`src/rtl/pipeline_stage_reg_if.sv`:
```
// Valid/ready stream bundle for one side of a pipeline stage register.
// Handshake: a beat transfers on a rising clk edge where valid and ready are
// both high. Once valid is raised, the master holds valid, data and ctrl
// unchanged until that transfer. Ready never depends combinationally on valid.
interface pipeline_stage_reg_if #(
    parameter int DATA_W = 128,
    parameter int CTRL_W = 8
);
    logic              valid;
    logic              ready;
    logic [DATA_W-1:0] data;
    logic [CTRL_W-1:0] ctrl;

    modport master (output valid, output data, output ctrl, input ready);
    modport slave  (input valid, input data, input ctrl, output ready);
endinterface

```
`src/rtl/pipeline_stage_reg.sv`:
```
// Elastic pipeline stage register: a 2-entry skid buffer (main + skid) with
// valid/ready handshake, synchronous flush and occupancy report.
// Optional feature macro: PIPE_PERF_CNT_EN builds saturating stall/bubble
// counters; without it stall_cnt and bubble_cnt are tied to zero.
// Handshake: accept = in.valid & in.ready, pop = out.valid & out.ready.
// in.ready comes from registered state only, so there is no combinational
// path from out.ready to in.ready.
module pipeline_stage_reg #(
    parameter int DATA_W = 128,
    parameter int CTRL_W = 8,
    parameter int CNT_W  = 32
) (
    input  logic                 clk,
    input  logic                 reset,
    input  logic                 flush,
    pipeline_stage_reg_if.slave  in_if,
    pipeline_stage_reg_if.master out_if,
    output logic [1:0]           occupancy,
    output logic [CNT_W-1:0]     stall_cnt,
    output logic [CNT_W-1:0]     bubble_cnt,
    output logic [1:0]           state_dbg
);

    typedef enum logic [1:0] {
        EMPTY = 2'd0,
        ONE   = 2'd1,
        FULL  = 2'd2
    } state_t;

    state_t            state;
    logic [DATA_W-1:0] main_data;
    logic [CTRL_W-1:0] main_ctrl;
    logic [DATA_W-1:0] skid_data;
    logic [CTRL_W-1:0] skid_ctrl;
    logic              accept;
    logic              pop;

    // Handshake and output decode from registered state.
    assign in_if.ready  = (state != FULL);
    assign out_if.valid = (state != EMPTY);
    assign out_if.data  = main_data;
    assign out_if.ctrl  = out_if.valid ? main_ctrl : '0;
    assign accept       = in_if.valid & in_if.ready;
    assign pop          = out_if.valid & out_if.ready;
    assign occupancy    = state;
    assign state_dbg    = state;

    // Skid-buffer FSM: main always holds the oldest entry, skid the younger.
    always_ff @(posedge clk) begin
        if (reset) begin
            state     <= EMPTY;
            main_data <= '0;
            main_ctrl <= '0;
            skid_data <= '0;
            skid_ctrl <= '0;
        end else if (flush) begin
            // Kill everything held; the incoming beat is dropped too.
            state     <= EMPTY;
            main_ctrl <= '0;
            skid_ctrl <= '0;
        end else begin
            case (state)
                EMPTY: begin
                    if (accept) begin
                        main_data <= in_if.data;
                        main_ctrl <= in_if.ctrl;
                        state     <= ONE;
                    end
                end
                ONE: begin
                    if (accept && pop) begin
                        main_data <= in_if.data;
                        main_ctrl <= in_if.ctrl;
                    end else if (accept) begin
                        skid_data <= in_if.data;
                        skid_ctrl <= in_if.ctrl;
                        state     <= FULL;
                    end else if (pop) begin
                        // Data is left in place; only the sideband is dropped.
                        main_ctrl <= '0;
                        state     <= EMPTY;
                    end
                end
                FULL: begin
                    if (pop) begin
                        main_data <= skid_data;
                        main_ctrl <= skid_ctrl;
                        skid_ctrl <= '0;
                        state     <= ONE;
                    end
                end
                default: begin
                    state <= EMPTY;
                end
            endcase
        end
    end

`ifdef PIPE_PERF_CNT_EN
    logic [CNT_W-1:0] stall_q;
    logic [CNT_W-1:0] bubble_q;
    logic [CNT_W-1:0] cnt_one;

    assign cnt_one = {{(CNT_W-1){1'b0}}, 1'b1};

    // Saturating performance counters; only reset clears them.
    always_ff @(posedge clk) begin
        if (reset) begin
            stall_q  <= '0;
            bubble_q <= '0;
        end else begin
            if (out_if.valid && !out_if.ready && (stall_q != '1)) begin
                stall_q <= stall_q + cnt_one;
            end
            if (out_if.ready && !out_if.valid && (bubble_q != '1)) begin
                bubble_q <= bubble_q + cnt_one;
            end
        end
    end

    assign stall_cnt  = stall_q;
    assign bubble_cnt = bubble_q;
`else
    assign stall_cnt  = '0;
    assign bubble_cnt = '0;
`endif

endmodule

```
`src/flat_wrapper.sv`:
```
// flat-port wrapper written by rule: the top's interface ports become plain ports
module pipeline_stage_reg_flat 
#(
    parameter int DATA_W = 128,
    parameter int CTRL_W = 8,
    parameter int CNT_W  = 32
)
  (clk, reset, flush, occupancy, stall_cnt, bubble_cnt, state_dbg, in_if_valid, in_if_data, in_if_ctrl, in_if_ready, out_if_valid, out_if_data, out_if_ctrl, out_if_ready);
  pipeline_stage_reg_if #(.DATA_W(DATA_W), .CTRL_W(CTRL_W)) in_if_i ();
  pipeline_stage_reg_if #(.DATA_W(DATA_W), .CTRL_W(CTRL_W)) out_if_i ();
  input  logic clk;
  input  logic reset;
  input  logic flush;
  output logic [1:0] occupancy;
  output logic [CNT_W-1:0] stall_cnt;
  output logic [CNT_W-1:0] bubble_cnt;
  output logic [1:0] state_dbg;
  input wire logic [$bits(in_if_i.valid)-1:0] in_if_valid;
  input wire logic [$bits(in_if_i.data)-1:0] in_if_data;
  input wire logic [$bits(in_if_i.ctrl)-1:0] in_if_ctrl;
  output wire logic [$bits(in_if_i.ready)-1:0] in_if_ready;
  output wire logic [$bits(out_if_i.valid)-1:0] out_if_valid;
  output wire logic [$bits(out_if_i.data)-1:0] out_if_data;
  output wire logic [$bits(out_if_i.ctrl)-1:0] out_if_ctrl;
  input wire logic [$bits(out_if_i.ready)-1:0] out_if_ready;
  assign in_if_i.valid = in_if_valid;
  assign in_if_i.data = in_if_data;
  assign in_if_i.ctrl = in_if_ctrl;
  assign in_if_ready = in_if_i.ready;
  assign out_if_valid = out_if_i.valid;
  assign out_if_data = out_if_i.data;
  assign out_if_ctrl = out_if_i.ctrl;
  assign out_if_i.ready = out_if_ready;
  pipeline_stage_reg #(.DATA_W(DATA_W), .CTRL_W(CTRL_W), .CNT_W(CNT_W)) u_core (.clk(clk), .reset(reset), .flush(flush), .in_if(in_if_i), .out_if(out_if_i), .occupancy(occupancy), .stall_cnt(stall_cnt), .bubble_cnt(bubble_cnt), .state_dbg(state_dbg));
endmodule
```
`config.mk`:
```
export PLATFORM = asap7
export DESIGN_NAME = pipeline_stage_reg_flat
export DESIGN_NICKNAME = d
export VERILOG_FILES = /design/src/rtl/pipeline_stage_reg_if.sv /design/src/rtl/pipeline_stage_reg.sv /design/src/flat_wrapper.sv
export SDC_FILE = /design/constraint.sdc
export NUM_CORES = 1
export LEC_CHECK = 0
export BUFFER_PORTS_ARGS = -buffer_cell BUFx2_ASAP7_75t_R
export CAP_MARGIN = 20
export CORE_MARGIN = 1.5
export CORE_UTILIZATION = 51
export CORNER = WC
export DETAILED_ROUTE_END_ITERATION = 8
export GPL_TIMING_DRIVEN = 0
export PLACE_DENSITY = 0.77
export SYNTH_ARGS = -nofsm -noshare
export SYNTH_HDL_FRONTEND = slang
export SYNTH_SLANG_ARGS = --single-unit
```
`constraint.sdc`:
```
# times in ps, capacitances in fF
create_clock -name clk -period 360 [get_ports clk]
set_input_delay 72 -clock clk [delete_from_list [all_inputs] [get_ports clk]]
set_output_delay 72 -clock clk [all_outputs]
set_load 2 [all_outputs]
```
`asap7_excerpts/config.mk`:
```
# From asap7/config.mk (excerpt)
# The design's config.mk overrides what is set with ?=.
export DONT_USE_CELLS          = *x1p*_ASAP7* *xp*_ASAP7*
export DONT_USE_CELLS          += SDF* ICG*
export IO_PLACER_H             ?= M4
export IO_PLACER_V             ?= M5
export MIN_ROUTING_LAYER       ?= M2
export MIN_CLK_ROUTING_LAYER   ?= M4
export MAX_ROUTING_LAYER       ?= M7
```
`asap7_excerpts/tech.lef`:
```
# From asap7/lef/asap7_tech_1x_201209.lef (excerpt)
LAYER M1
  TYPE ROUTING ;
  DIRECTION VERTICAL ;
  PITCH 0.036 ;
  WIDTH 0.018 ;
END M1
LAYER M2
  TYPE ROUTING ;
  DIRECTION HORIZONTAL ;
  WIDTH 0.018 ;
  PITCH 0.045 0.036 ;
END M2
LAYER M3
  TYPE ROUTING ;
  DIRECTION VERTICAL ;
  PITCH 0.036 ;
  WIDTH 0.018 ;
END M3
LAYER M4
  TYPE ROUTING ;
  DIRECTION HORIZONTAL ;
  PITCH 0.048 ;
  WIDTH 0.024 ;
END M4
LAYER M5
  TYPE ROUTING ;
  DIRECTION VERTICAL ;
  PITCH 0.048 ;
  WIDTH 0.024 ;
END M5
LAYER M6
  TYPE ROUTING ;
  DIRECTION HORIZONTAL ;
  PITCH 0.064 ;
  WIDTH 0.032 ;
END M6
LAYER M7
  TYPE ROUTING ;
  DIRECTION VERTICAL ;
  PITCH 0.064 ;
  WIDTH 0.032 ;
  TYPE ROUTING ;
  DIRECTION VERTICAL ;
END M7
# From asap7/lef/asap7sc7p5t_28_R_1x_220121a.lef (excerpt)
SITE asap7sc7p5t
  CLASS CORE ;
  SIZE 0.054 BY 0.270 ;
END asap7sc7p5t
```
`asap7_excerpts/setRC.tcl`:
```
# From asap7/setRC.tcl (excerpt)
# Resistance in kohm and capacitance in fF, per um of wire. Final timing uses extracted values instead.
set_layer_rc -layer M2 -resistance 4.62311E-02 -capacitance 1.84542E-01
set_layer_rc -layer M3 -resistance 3.63251E-02 -capacitance 1.53955E-01
set_layer_rc -layer M4 -resistance 2.03083E-02 -capacitance 1.89434E-01
set_layer_rc -layer M5 -resistance 1.93005E-02 -capacitance 1.71593E-01
set_layer_rc -layer M6 -resistance 1.18619E-02 -capacitance 1.76146E-01
set_layer_rc -layer M7 -resistance 1.25311E-02 -capacitance 1.47030E-01
set_wire_rc -signal -resistance 3.23151E-02 -capacitance 1.73323E-01
set_wire_rc -clock -resistance 5.13971E-02 -capacitance 1.44549E-01
```
`asap7_excerpts/cells.lib`:
```
/* Parts of the Liberty data used for synthesis and timing (excerpt, values as in the source).
   Cells: for some kinds of gate, the type with the most total area after synthesis of the first
   run. It also covers part of the worst setup path after layout of the first run. Some of that
   path's arcs have their delay table, in full. Where several tables fit an arc's edges, the slowest
   sets its delay; tables that set no delay on this path are left out. Further tables are examples,
   with their first few index points only. All files have the units and conditions of the first.
   Other cells, attributes and tables are omitted. */
/* asap7/lib/NLDM/asap7sc7p5t_AO_RVT_SS_nldm_211120.lib.gz */
library (asap7sc7p5t_AO_RVT_SS_nldm_211120) {
  delay_model : table_lookup;
  capacitive_load_unit (1,ff);
  leakage_power_unit : "1pW";
  time_unit : "1ps";
  voltage_unit : "1V";
  input_threshold_pct_fall : 50;
  input_threshold_pct_rise : 50;
  nom_temperature : 100;
  nom_voltage : 0.63;
  output_threshold_pct_fall : 50;
  output_threshold_pct_rise : 50;
  slew_lower_threshold_pct_fall : 10;
  slew_lower_threshold_pct_rise : 10;
  slew_upper_threshold_pct_fall : 90;
  slew_upper_threshold_pct_rise : 90;
  operating_conditions (PVT_0P63V_100C) {
    process : 1;
    temperature : 100;
    voltage : 0.63;
  }
  cell (AO21x1_ASAP7_75t_R) {
    area : 0.08748;
    leakage_power () {
      value : 1595.57;
    }
    pin (Y) {
      direction : output;
      function : "(A1 * A2) + (B)";
    }
    pin (A1) {
      direction : input;
      capacitance : 0.514506;
    }
    pin (A2) {
      direction : input;
      capacitance : 0.528252;
    }
    pin (B) {
      direction : input;
      capacitance : 0.529141;
    }
  }
}
/* asap7/lib/NLDM/asap7sc7p5t_INVBUF_RVT_SS_nldm_220122.lib.gz */
library (asap7sc7p5t_INVBUF_RVT_SS_nldm_211120) {
  lu_table_template (delay_template_7x7_x1) {
    variable_1 : input_net_transition;
    variable_2 : total_output_net_capacitance;
  }
  cell (BUFx3_ASAP7_75t_R) {
    area : 0.08748;
    pin (Y) {
      direction : output;
      function : "A";
      timing () {
        related_pin : "A";
        timing_sense : positive_unate;
        timing_type : combinational;
        cell_rise (delay_template_7x7_x1) {
          index_1 ("5, 10, 20, 40, 80, 160, 320");
          index_2 ("1.44, 2.88, 5.76, 11.52, 23.04, 46.08, 92.16");
          values ( \
            "21.6123, 25.3873, 32.0785, 44.7256, 69.5331, 118.873, 217.384", \
            "23.3848, 27.1437, 33.8478, 46.5008, 71.3093, 120.657, 219.173", \
            "27.1431, 30.8771, 37.5719, 50.2205, 75.0318, 124.384, 222.905", \
            "33.8486, 37.6256, 44.2903, 56.9299, 81.7746, 131.14, 229.669", \
            "43.5504, 47.4832, 54.324, 67.0602, 91.8163, 141.166, 239.709", \
            "57.0291, 61.3566, 68.4197, 81.1013, 105.991, 155.123, 253.688", \
            "75.1665, 80.082, 87.7301, 100.672, 125.284, 174.562, 273.628" \
          );
        }
      }
    }
    pin (A) {
      direction : input;
      capacitance : 0.587707;
    }
  }
}
/* asap7/lib/NLDM/asap7sc7p5t_OA_RVT_SS_nldm_211120.lib.gz */
library (asap7sc7p5t_OA_RVT_SS_nldm_211120) {
  lu_table_template (delay_template_7x7_x1) {
    variable_1 : input_net_transition;
    variable_2 : total_output_net_capacitance;
  }
  cell (OA211x2_ASAP7_75t_R) {
    area : 0.11664;
    leakage_power () {
      value : 2244.72;
    }
    pin (Y) {
      direction : output;
      function : "(A1 * B * C) + (A2 * B * C)";
      timing () {
        related_pin : "C";
        timing_sense : positive_unate;
        timing_type : combinational;
        when : "(A1 * !A2 * B)";
        cell_rise (delay_template_7x7_x1) {
          index_1 ("5, 10, 20, 40, 80, 160, 320");
          index_2 ("1.44, 2.88, 5.76, 11.52, 23.04, 46.08, 92.16");
          values ( \
            "39.4241, 45.93, 56.8643, 76.3947, 113.727, 187.629, 335.025", \
            "40.7108, 47.2193, 58.1539, 77.6834, 115.016, 188.924, 336.319", \
            "42.9382, 49.4566, 60.3908, 79.9237, 117.263, 191.17, 338.566", \
            "46.8606, 53.3155, 64.2314, 83.7366, 121.08, 194.944, 342.361", \
            "53.5698, 60.1713, 71.2029, 90.8294, 128.191, 202.114, 349.495", \
            "63.4293, 70.3479, 81.6613, 101.514, 139.044, 212.971, 360.349", \
            "76.1973, 83.6443, 95.3817, 115.532, 153.334, 227.43, 374.982" \
          );
        }
      }
    }
    pin (A1) {
      direction : input;
      capacitance : 0.452518;
    }
    pin (A2) {
      direction : input;
      capacitance : 0.481403;
    }
    pin (B) {
      direction : input;
      capacitance : 0.364942;
    }
    pin (C) {
      direction : input;
      capacitance : 0.375156;
    }
  }
}
/* asap7/lib/NLDM/asap7sc7p5t_SEQ_RVT_SS_nldm_220123.lib */
library (asap7sc7p5t_SEQ_RVT_SS_nldm_220123) {
  power_lut_template (passive_power_template_7x1) {
    variable_1 : input_transition_time;
  }
  cell (DFFHQNx1_ASAP7_75t_R) {
    area : 0.2916;
    leakage_power () {
      value : 3148.24;
    }
    pin (QN) {
      direction : output;
      function : "IQN";
    }
    pin (CLK) {
      direction : input;
      capacitance : 0.446638;
      internal_power () {
        when : "(!D * !QN)";
        fall_power (passive_power_template_7x1) {
          index_1 ("5, 10");
          values ( \
            "0.451302, 0.449199" \
          );
        }
      }
    }
    pin (D) {
      direction : input;
      capacitance : 0.524726;
    }
    ff (IQN,IQNN) {
      clocked_on : "CLK";
      next_state : "!D";
    }
  }
}
```
[Yosys cells after proc, flatten, opt, wreduce, memory -nomap -nowiden]
Cells that the tools add are included.
Word-level totals
  register bits after elaboration: 274
  input bits: 141
Operators by class
  reduce and logical (&&, ||, !) cells: 11
  muxes and demuxes: 19
  equality and inequality tests: 11
  bitwise gates (word level): 4
Operators by type and width (count)
  2-to-1 mux 128 bit: 3
  case mux 128 bit (3 select lines): 1
  2-to-1 mux 8 bit: 7
  case mux 8 bit (3 select lines): 1
  case mux 8 bit (2 select lines): 1
  AND reduction 4 bit: 3
  2-to-1 mux 2 bit: 5
  AND reduction 5 bit: 2
  != test 2 x 1 -> 1 bit, second input constant: 4
  != test 3 x 1 -> 1 bit, second input constant: 2
  case mux 2 bit (3 select lines): 1
  != test 2 bit, second input constant: 2
  nonzero test 2 bit: 2
  != test 3 bit, second input constant: 1
  nonzero test 3 bit: 1
  AND 1 bit: 2
  equality test 2 x 1 -> 1 bit, second input constant: 1
  equality test 2 bit, second input constant: 1
  logical NOT 2 bit: 1
  NOT 1 bit: 2
  OR reduction 2 bit: 1
  logical AND 1 bit: 1

[Logic depth before layout (Yosys ltp)]
Gate-level depths: netlist of the first run.
  depth after elaboration: 6
  mapped depth: 8
  depth with buffers taken out: 4

[Worst setup path before layout of the first run]
Ideal clock, no wire load.
  path type: input port to flip-flop
  start: in out_if_ready
  end: reg u_core.skid_data[127]
  arrival: 373.4 ps
  stages: 8
  buffers on the path: 4
  slack: -40.9 ps
  required time: 332.4 ps
  cells stage by stage: BUFx3 OR2x2 OR3x2 BUFx6f BUFx6f NAND2x1 OA211x2 BUFx2
Between the ends
  word-level cells in the longest chain between the ends: 4
RTL lines
  start, declared: line flat_wrapper.sv:25  | input wire logic [$bits(out_if_i.ready)-1:0] out_if_ready;
  AND 1 bit: line pipeline_stage_reg.sv:44  | assign pop = out_if.valid & out_if.ready;
  logical AND 1 bit: line pipeline_stage_reg.sv:71  | if (accept && pop) begin
  NOT 1 bit (no source line)
  AND reduction 4 bit (no source line)
  end signal, assigned: line pipeline_stage_reg.sv:75  | skid_data <= in_if.data;
  end, declared: line pipeline_stage_reg.sv:33  | logic [DATA_W-1:0] skid_data;
Every way passes these cells.
A chain may end at the register's enable or synchronous reset.

[Final worst setup path of the first run]
  start: reg u_core.state[0], in the netlist u_core.occupancy[0]
  end: reg u_core.skid_data[99]
Between the ends
  word-level cells in the longest chain between the ends: 5
  elaborated cells on any way between the ends: 8
RTL lines
  start, declared: line pipeline_stage_reg.sv:30  | state_t state;
  start signal, assigned: line pipeline_stage_reg.sv:51  | state <= EMPTY;
  start signal, assigned: line pipeline_stage_reg.sv:58  | state <= EMPTY;
  start signal, assigned: line pipeline_stage_reg.sv:67  | state <= ONE;
  != test 2 bit / nonzero test 2 bit (equally long branches): line pipeline_stage_reg.sv:39, pipeline_stage_reg.sv:40
  AND 1 bit, on equally long branches: line pipeline_stage_reg.sv:43, pipeline_stage_reg.sv:44
  logical AND 1 bit: line pipeline_stage_reg.sv:71
  NOT 1 bit (no source line)
  AND reduction 4 bit (no source line) (*)
Every way passes the cells marked *; elsewhere a longest branch is shown, timed or not.

[The excerpt's cells in the synthesized netlist of the first run]
Cells by type
  DFFHQNx1: count 274, total area 79.898 um2
  OA211x2: count 265, total area 30.910 um2
  AO21x1: count 263, total area 23.007 um2
  BUFx3: count 29, total area 2.537 um2
  types not in the excerpt (21): count 939, total area 79.417 um2
  total: count 1770, total area 215.769 um2

[Cell delays on the worst setup path of the routed design of the first run]
Extracted parasitics: loads include the wires, and delays are computed at the effective capacitance, not at the whole load.
Launch
  path type: flip-flop to flip-flop
  clock arrival at the launching flip-flop: 140.2 ps
Arc by arc
  DFFHQNx1: pins CLK to QN, edge in and out rise to fall, input wire delay 0.0 ps, input slew 21.2 ps, load capacitance 1.78 fF, arc delay 86.1 ps
  BUFx2: pins A to Y, edge in and out fall to fall, input wire delay 0.1 ps, input slew 44.1 ps, load capacitance 0.74 fF, arc delay 38.9 ps
  BUFx3: pins A to Y, edge in and out fall to fall, input wire delay 0.1 ps, input slew 12.2 ps, load capacitance 1.12 fF, arc delay 26.4 ps
  OR2x6: pins B to Y, edge in and out fall to fall, input wire delay 0.1 ps, input slew 11.4 ps, load capacitance 3.50 fF, arc delay 41.6 ps
  OR3x2: pins A to Y, edge in and out fall to fall, input wire delay 0.7 ps, input slew 19.3 ps, load capacitance 4.17 fF, arc delay 64.3 ps
  BUFx6f: pins A to Y, edge in and out fall to fall, input wire delay 1.4 ps, input slew 39.4 ps, load capacitance 5.99 fF, arc delay 38.9 ps
  BUFx12f: pins A to Y, edge in and out fall to fall, input wire delay 0.7 ps, input slew 18.3 ps, load capacitance 26.83 fF, arc delay 33.3 ps
  BUFx12f: pins A to Y, edge in and out fall to fall, input wire delay 11.8 ps, input slew 50.6 ps, load capacitance 9.92 fF, arc delay 40.0 ps
  NAND2x1: pins B to Y, edge in and out fall to rise, input wire delay 2.5 ps, input slew 21.0 ps, load capacitance 0.47 fF, arc delay 16.2 ps
  OA211x2: pins C to Y, edge in and out rise to rise, input wire delay 0.0 ps, input slew 24.7 ps, load capacitance 0.71 fF, arc delay 40.6 ps
  BUFx3: pins A to Y, edge in and out rise to rise, input wire delay 0.1 ps, input slew 17.4 ps, load capacitance 0.59 fF, arc delay 24.0 ps
End of the path
  arrival: 607.8 ps
  required time: 477.9 ps
  slack: -129.9 ps

==> metrics, run 1 <==
status complete, but fails checks; failing checks setup timing; Tcrit/Tclk final 136%; pre-CTS setup slack -94.5 ps; Placed Area 253 sq um; DRT Pass-1 Iters 4; CTS root buf BUFx4; Compound-Gate Fraction of Synth Area a little under two fifths; Starting Density 51.9%; class of the worst hold path in2reg; Top FF cell, synth DFFHQNx1; sequential fraction of the synthesis area a little under two fifths; worst hold margin 11.8 ps; post-placement cell count 2263; DIE WIDTH 23.6 microns; gr usage total between 10% and 20%; antenna-violating nets left 0; # IOs 347; GP Congestion 0.565; WL final 5.86 mm; vias in the first global route 16000; total power draw 1.69 mW; Port Buf Inserts 280; final std cells w/o fill 2519; Synth Warn # 1; first-pass GRT wire length 8.67 mm; DRC viols 0; largest net degree at the start of global routing 13; main combinational cell family by area after synthesis compound AO/OA/AOI/OAI gates; # nets final roughly 2500; total CTS buffers 36; largest fanout on the critical path 10; Die Y 23.6 microns; Rel. slew slack 55.2%; Mapped Avg Cell Area around 0.12 sq um; XOR/XNOR Fraction of Synth Area 0%; DIE AREA 555 sq um; max frequency ~2000 MHz; clock-pin slew on the worst setup and hold paths between 20 and 25 ps; Clock Latency Late Sink 141 ps; Starting DRT DRC Count 375; cell leakage power 4470 nW; worst clock skew 9.23 ps; drt wl/cell 2.33 microns; Max Cap Violations 0; Hold Violations, Final 0; setup slack after layout -130 ps; maximum vdd drop about 0.0032 V; core area between 400 and 500 sq um; RSZ-0062 raised after global routing yes; P per Cell Area just under 6000 nW/um^2; commonest non-fill, non-tap cells in the layout BUFx2, DFFHQNx1, INVx1, OA211x2, AO21x1; GR Overflow Total 0; setup TNS -28901 ps; Via density slightly above 7; worst path arrival time slightly above 600 ps; Site Rows 75; Netlist cell types 25; share of cells above drive strength 1 54.3%; Inserted Diodes 0; synthesis-to-finish area growth 33.8%; dpl hpwl 4.09 mm; CTS H-Tree Depth 2; post-synthesis simple-gate area fraction under 10%; flops & latches, synth 274; Post-Syn Instances 1770; Final Cell Area 289 sq um; Min Clock Period, post-route 490 ps; Post-Syn Area roughly 220 sq um; commonest non-fill, non-tap cell in the layout BUFx2; critical path class reg2reg; Num Clock Sinks 274; Async SR Flop Fraction 0%; Req. time, crit path 478 ps; CTS tree built; Crit. End Element flip-flop; clock buffer depth 3; fillers 2029; Startpoint Class flip-flop; Via Count 17800; final core utilization 69.5%; adder-cell share of the synthesized area 0%; Slew Viols, Final 0; worst slew pin tran 143 ps; Final Setup Violations 317
[worst max-delay path: stages, from the launching register on]
cell,delay (ps)
DFFHQNx1,86
BUFx2,39
BUFx3,26
OR2x6,42
OR3x2,64
BUFx6f,39
BUFx12f,33
BUFx12f,40
NAND2x1,16
OA211x2,41
BUFx3,24
[power by group]
| part | internal, mW | leakage [nW] | switching [mW] | total, mW |
|---|---|---|---|---|
| combinational | 0.167 | 3600 | 0.145 | 0.316 |
| sequential | 0.746 | 709 | 0.0182 | 0.765 |
| clock | 0.348 | 159 | 0.258 | 0.606 |
[logic make-up after synthesis]
group,after synthesis
other,1
and+or+nand+nor,185
DFF,274
buffers and inverters,630
AOI/OAI and AO/OA,680
[per-layer routing]
metal  wire length (microns)  track usage [%]  share of wire, %
M7                         0                0                 0
M6                         0                0                 0
M5                       277             3.79               4.7
M4                       699             4.07                12
M3                      2820             24.4                48
M2                      2060             26.7                35
[path summary, 6_finish.rpt]
kind | startpoint | endpoint | depth (start not counted) | slack, ps
hold / removal | in_if_valid | u_core.occupancy[0] | 4 | 12
setup reg to reg | u_core.occupancy[0] | u_core.skid_data[99] | 10 | -130
setup / recovery | u_core.occupancy[0] | u_core.skid_data[99] | 10 | -130
hold reg to reg | u_core.skid_ctrl[1] | u_core.skid_ctrl[1] | 2 | 96
[cells in the mapped netlist, drive strengths merged, types with 3 or more instances]
cell type  count  area share (%)
AND2           3            0.12
AND3          10            0.41
AO21         263              11
AO31           8            0.86
AOI21          8            0.43
AOI211       129              10
BUF          359              13
DFFHQN       274              37
INV          271             5.5
NAND2        140             5.7
NOR2          18            0.73
OA21           4            0.19
OA211        265              14
OR3           11            0.45
[layout make-up]
| class | count | area (sq um) | share of cell area, % |
|---|---|---|---|
| multi-input combinational | 866 | 103 | 35.6 |
| sequential | 274 | 79.9 | 27.7 |
| timing repair buffer | 474 | 41.5 | 14.4 |
| buffer | 358 | 36.6 | 12.7 |
| inverter | 271 | 12.0 | 4.16 |
| clock buffer | 62 | 8.85 | 3.06 |
| tap | 150 | 4.37 | 1.51 |
| tie | 64 | 2.80 | 0.969 |
[registers in the layout, summed over array words and instances (netlist names)]
register,cells
u_core.main_ctrl,8
u_core.skid_data,128
u_core.occupancy,2
u_core.skid_ctrl,8
u_core.out_if.data,128
[what timing repair did]
action / CTS / global route
hold buffers: 16 / 119
pin swaps: 5 / 2
cloned: 31 / 2
setup buffers: 25 / 2
resized for setup: 241 / 11
endpoints found under the setup margin: 373 / 415
endpoints found under the hold margin: 15 / 119
Power figures use the tool's default switching activity.
==> run 2, diff against run 1 <==
--- a/config.mk
+++ b/config.mk
@@ -5,7 +5,7 @@
 export SDC_FILE = /design/constraint.sdc
 export NUM_CORES = 1
 export LEC_CHECK = 0
-export BUFFER_PORTS_ARGS = -buffer_cell BUFx2_ASAP7_75t_R
+export BUFFER_PORTS_ARGS = -buffer_cell BUFx3_ASAP7_75t_R
 export CAP_MARGIN = 20
 export CORE_MARGIN = 1.5
 export CORE_UTILIZATION = 51
==> run 2 against run 1 <==
Compared with the run above:
- the flow still finishes with violations (setup timing)
- count of clock-buffer cells in the layout fell by 3
- first-iteration DRC count fell by 0.53%
- sequential cell count did not move
- maximum frequency fell by 1.0%
- critical path depth did not move
- total power fell by 0.64%
- clock skew rose by 2.0 ps
- largest power group unchanged
==> metrics, run 2 (same netlist as run 1, synthesis figures left out) <==
worst path arrival time 617 ps (+10 ps); Port Buf Inserts 280 (unchanged); antenna-violating nets left 0 (unchanged); first-pass GRT wire length 8.62 mm (-0.55%); total power draw 1.68 mW (-0.64%); Hold Violations, Final 0 (unchanged); Max Cap Violations 0 (unchanged); FF+latch area 79.9 sq um (unchanged); CTS tree built; fillers 2012 (-0.84%); total CTS buffers 36 (unchanged); Clock Latency Late Sink 145 ps (+4 ps); Inserted Diodes 0 (unchanged); Req. time, crit path 483 ps (+5 ps); DIE WIDTH 23.6 microns (unchanged); GR Overflow Total 0 (unchanged); worst clock skew 11.2 ps (+1.99 ps); largest fanout on the critical path 10 (unchanged); clock buffer depth 3 (unchanged); Starting DRT DRC Count 373 (-0.53%); DRC viols 0 (unchanged); post-placement cell count 2263 (unchanged); RSZ-0062 raised after global routing yes; Placed Area 257 sq um (+1.6%); maximum vdd drop 0.00269 V (-17%); Min Clock Period, post-route 495 ps (+4.95 ps); worst r2r dst u_core.skid_data[122]; worst hold margin 15.1 ps (+3.36 ps); dpl hpwl 4.09 mm (about the same); Die Y 23.6 microns (unchanged); synthesis-to-finish area growth 33.9% (about the same); cell leakage power 4530 nW (+1.4%); Hold EP u_core.main_ctrl[6]; pre-CTS setup slack -95.6 ps (-1.11 ps); WL M4 672 microns (-3.9%); vias in the first global route 16300 (+1.8%); WL final 5.69 mm (-2.9%); commonest non-fill, non-tap cell in the layout BUFx3; share of cells above drive strength 1 54.4% (about the same); Final Cell Area 289 sq um (about the same); routed length on M2 2.04 mm (-1.2%); Rel. slew slack 57.7% (+2.6 points); status complete, but fails checks; Startpoint Class flip-flop; r2r worst-path depth 10 (unchanged); reg2reg start u_core.occupancy[0]; Crit. End Element flip-flop; class of the worst hold path in2reg; P per Cell Area 5800 nW/um^2 (-0.65%); Tcrit/Tclk final 137% (+1.4 points); Final Setup Violations 320 (+0.95%); Reg2Reg Setup Slack -135 ps (-5 ps); WL M3 2.71 mm (-4.0%); commonest non-fill, non-tap cells in the layout BUFx3, BUFx2, DFFHQNx1, INVx1, OA211x2; worst slew pin tran 135 ps (-8.16 ps); Starting Density 51.9% (unchanged); # nets final 2489 (+0.12%); critical path class reg2reg; Site Rows 75 (unchanged); DRT Pass-1 Iters 4 (unchanged); GP Congestion 0.563 (-0.37%); DIE AREA 555 sq um (unchanged); failing checks setup timing; Via density 6.95 (-1.3%); largest net degree at the start of global routing 13 (unchanged); Via Count 17500 (-1.2%); drt wl/cell 2.26 microns (-2.9%); Hold Path Stages 4 (unchanged); # IOs 347 (unchanged); CTS H-Tree Depth 2 (unchanged); area occupied by multi-input gates 103 sq um (about the same); core area 416 sq um (unchanged); clock-pin slew on the worst setup and hold paths 22 ps (about the same); setup slack after layout -135 ps (-4.95 ps); CTS root buf BUFx4; gr usage total 11.9% (-0.23 points); max frequency 2020 MHz (-1.0%); Num Clock Sinks 274 (unchanged); Slew Viols, Final 0 (unchanged); final std cells w/o fill 2521 (+0.079%); HP Start out_if_ready
## run 2: cell types whose count changed in the layout (fill, tap and decap cells not counted), sizes merged
cell	delta
INV	+2
## run 2: cell type report
class / instances / area share (%)
multi-input cells: 866 / 35.6
inverters: 271 / 4.15
tie cells: 64 / 0.969
well taps: 150 / 1.51
plain buffers: 358 / 12.6
clock buffers: 59 / 2.91
repair buffers: 477 / 14.6
clock inverters: 2 / 0.0505
flip-flops and latches: 274 / 27.7
## run 2: power by group
part / leakage [nW] / internal [mW] / switching (mW)
Sequential: 709 / 0.746 / 0.0182
Combinational: 3670 / 0.173 / 0.143
Clock: 153 / 0.333 / 0.259
## run 2: per-layer routing
metal  vias up  part of all wire (%)  GRT usage, %
M2        9265                    36          26.3
M3        1112                    48          23.9
M5           0                   4.8          3.54
M1        6901                     -             -
M4         254                    12          4.18
M7           -                     0             0
M6           0                     0             0
## run 2: worst max-delay path, stage by stage, from the launching register on
cell      delay, ps
DFFHQNx1         88
BUFx2            39
BUFx2            30
OR2x6            42
OR3x2            70
BUFx6f           37
BUFx12f          31
BUFx12f          43
NAND2x2          16
OA211x2          41
BUFx3            25
## run 2: how the worst max path moves through the flow
| stage | from | end | cells past startpoint |
|---|---|---|---|
| after floorplan | out_if_ready | u_core.skid_data[127] | 8 |
| after global placement | u_core.occupancy[0] | u_core.out_if.data[64] | 7 |
| after detailed placement | u_core.occupancy[0] | u_core.out_if.data[61] | 7 |
| after CTS | u_core.occupancy[0] | out_if_ctrl[4] | 6 |
| after global routing | u_core.occupancy[0] | u_core.skid_data[125] | 10 |
| final | u_core.occupancy[0] | u_core.skid_data[122] | 10 |
## run 2: through the flow
stage / setup TNS [ps] / util [%]
2_1_floorplan: -6858 / -
3_3_place_gp: -18509 / 61.9
3_5_place_dp: -18820 / 61.9
4_1_cts: -22069 / 68.2
5_1_grt: -34870 / 69.5
6_report: -29926 / 69.5
## run 2: repair_timing
item | 4_1_cts | 5_1_grt
pin swaps | 3 | 2
gates cloned | 9 | 8
setup endpoints to repair | 367 | 415
setup buffers | 17 | 19
gates resized for setup | 144 | 50
hold buffers | 132 | 13
hold endpoints to repair | 131 | 13
==> run 3, diff against run 2 <==
--- a/config.mk
+++ b/config.mk
@@ -6,13 +6,13 @@
 export NUM_CORES = 1
 export LEC_CHECK = 0
 export BUFFER_PORTS_ARGS = -buffer_cell BUFx3_ASAP7_75t_R
-export CAP_MARGIN = 20
 export CORE_MARGIN = 1.5
 export CORE_UTILIZATION = 51
 export CORNER = WC
 export DETAILED_ROUTE_END_ITERATION = 8
 export GPL_TIMING_DRIVEN = 0
 export PLACE_DENSITY = 0.77
+export REMOVE_ABC_BUFFERS = 1
 export SYNTH_ARGS = -nofsm -noshare
 export SYNTH_HDL_FRONTEND = slang
 export SYNTH_SLANG_ARGS = --single-unit
==> run 3 against run 2 <==
Compared with the run above:
- the flow still finishes with violations (setup timing)
- die area unchanged
- global-route usage is essentially flat
- non-clock buffer count is 115 lower
- maximum frequency is 9.5% lower
- sequential cell count did not move
- cell area shrank 2.4%
- wire length up 7.2%
- highest routed layer is now M7
==> metrics, run 3 (same netlist as run 1, synthesis figures left out) <==
combinational share of power 19.1% (about the same); Flop pwr share 45.2% (-0.4 points); cell leakage power 4200 nW (-7.4%); Rel. slew slack 33.7% (-24 points); setup slack after layout -187 ps (-52.2 ps); worst slew pin tran 212 ps (+77.0 ps); internal cell power 1.26 mW (+0.99%); Starting DRT DRC Count 457 (+23%); Final Cell Area 282 sq um (-2.4%); DIE AREA 555 sq um (unchanged); GP Congestion 0.533 (-5.3%); WL final 6.11 mm (+7.2%); Tcrit/Tclk final 152% (+15 points); Largest stage delay, worst path 109 ps (+21 ps); CTS root buf BUFx4; Clock Latency Late Sink 140 ps (-5 ps); reg2reg start u_core.occupancy[1]; Req. time, crit path 476 ps (-7 ps); Via density 7.55 (+8.5%); Die Y 23.6 microns (unchanged); largest net degree at the start of global routing 63 (+50); worst hold margin 18.3 ps (+3.18 ps); Starting Density 51.9% (unchanged); synthesis-to-finish area growth 30.7%; Final Setup Violations 292 (-8.8%); Inserted Diodes 0 (unchanged); HP Start reset; ordered cell list for the critical path BUFx3 -> BUFx12f -> OA211x2 -> AO31x2 -> BUFx4f -> BUFx12f -> BUFx12 -> BUFx10 -> AOI211x1 -> AO21x1; class of the worst hold path in2reg; # IOs 347 (unchanged); CP startpoint u_core.occupancy[1]; DRT Pass-1 Iters 4 (unchanged); status complete, but fails checks; clock network power share 35.7% (+0.3 points); failing checks setup timing; Startpoint Class flip-flop; post-placement cell count 1969 (-13%); final std cells w/o fill 2407 (-4.5%); critical path class reg2reg; Num Clock Sinks 274 (unchanged); max frequency 1830 MHz (-9.5%); P per Cell Area 5990 nW/um^2 (+3.2%); CTS tree built; Hold Violations, Final 0 (unchanged); Reg2Reg Setup Slack -187 ps (-52 ps); grt M3 use 23.8% (-0.090 points); CTS H-Tree Depth 2 (unchanged); dpl hpwl 3.53 mm (-14%); CP most frequent cell BUFx12f; worst path arrival time 663 ps (+45 ps); commonest non-fill, non-tap cells in the layout BUFx2, BUFx3, DFFHQNx1, INVx1, OA211x2; antenna-violating nets left 0 (unchanged); first-pass GRT wire length 8.67 mm (+0.61%); Placed Area 235 sq um (-8.7%); Port Buf Inserts 282 (+0.71%); DRC viols 0 (unchanged); core area 416 sq um (unchanged); share of cells above drive strength 1 49.1% (-5.3 points); maximum vdd drop 0.00301 V (+12%); # nets final 2376 (-4.5%); Min Clock Period, post-route 547 ps (+52.2 ps); clock buffer depth 3 (unchanged); GRT busiest layer M2; GR Overflow Total 0 (unchanged); total CTS buffers 36 (unchanged); Crit. End Element flip-flop; CP max-delay cell DFFHQNx2; vias in the first global route 16000 (-1.9%); GRT M4 Usage 3.63% (-0.55 points); Sw Ratio 24.9% (-0.15 points); worst clock skew 9.13 ps (-2.10 ps); DIE WIDTH 23.6 microns (unchanged); Slew Viols, Final 0 (unchanged); Via Count 18200 (+3.6%); clock-pin slew on the worst setup and hold paths 23 ps (about the same); RSZ-0062 raised after global routing yes; drt wl/cell 2.54 microns (+12%); gr usage total 11.9% (+0.040 points); Net Sw Power 421 uW (+0.17%); M2 usage 27.0% (+0.70 points); Site Rows 75 (unchanged); largest fanout on the critical path 14 (+4); Max Cap Violations 0 (unchanged); commonest non-fill, non-tap cell in the layout BUFx2
-- run 3: cell types whose count changed in the layout (fill, tap and decap cells not counted), sizes merged --
cell	change
BUF	-114
-- run 3: path summary, 6_finish.rpt --
| kind | to | cells past startpoint |
|---|---|---|
| min | u_core.out_if.data[35] | 3 |
| max reg2reg | u_core.out_if.data[3] | 10 |
| min reg2reg | u_core.skid_ctrl[7] | 2 |
| max | u_core.out_if.data[3] | 10 |
-- run 3: per-stage QoR --
stage	utilization [%]	setup WS, ps	TNS [ps]	total power [mW]
floorplan	-	-1260	-340231	0.933
global placement	52.9	-1954	-514469	1.03
detailed placement	56.6	-396	-70598	1.04
CTS	64.7	-192	-36722	1.66
global route	67.8	-206	-44437	1.73
finish	67.8	-187	-39901	1.69
-- run 3: timing repair --
action / in CTS / in global routing
cloned: 23 / 6
resized for setup: 129 / 49
endpoints found under the hold margin: 143 / 109
pin swaps: 38 / 31
setup buffers: 50 / 29
setup endpoints to repair: 310 / 416
hold buffers: 164 / 109
-- run 3: power groups by stage --
stage / clock network [mW] / registers [mW] / logic (mW)
finish: 0.602 / 0.764 / 0.323
global placement: 0 / 0.792 / 0.237
global route: 0.631 / 0.765 / 0.335
floorplan: 0 / 0.789 / 0.145
detailed placement: 0 / 0.787 / 0.253
CTS: 0.603 / 0.764 / 0.299
-- run 3: per-layer routing --
layer	wire length [microns]	vias to the layer above
M1	-	6674
M2	2020	9613
M3	2990	1577
M4	800	296
M5	293	2
M6	0	2
M7	1	-
-- run 3: area by class of cell --
cell class / instances / area, sq um
fillers: 1679 / 134
repair inverters: 2 / 0.175
repair buffers: 720 / 75.4
clock buffers: 60 / 8.63
inverters: 271 / 12.0
well taps: 150 / 4.37
flip-flops and latches: 274 / 79.9
multi-input cells: 866 / 98.5
tie cells: 64 / 2.80
-- run 3: worst max-delay path: cells and delay by family (launching register included) --
family,cells,cell delay [ps]
buffers and inverters,6,249
DFF,1,109
AOI/OAI and AO/OA,4,156
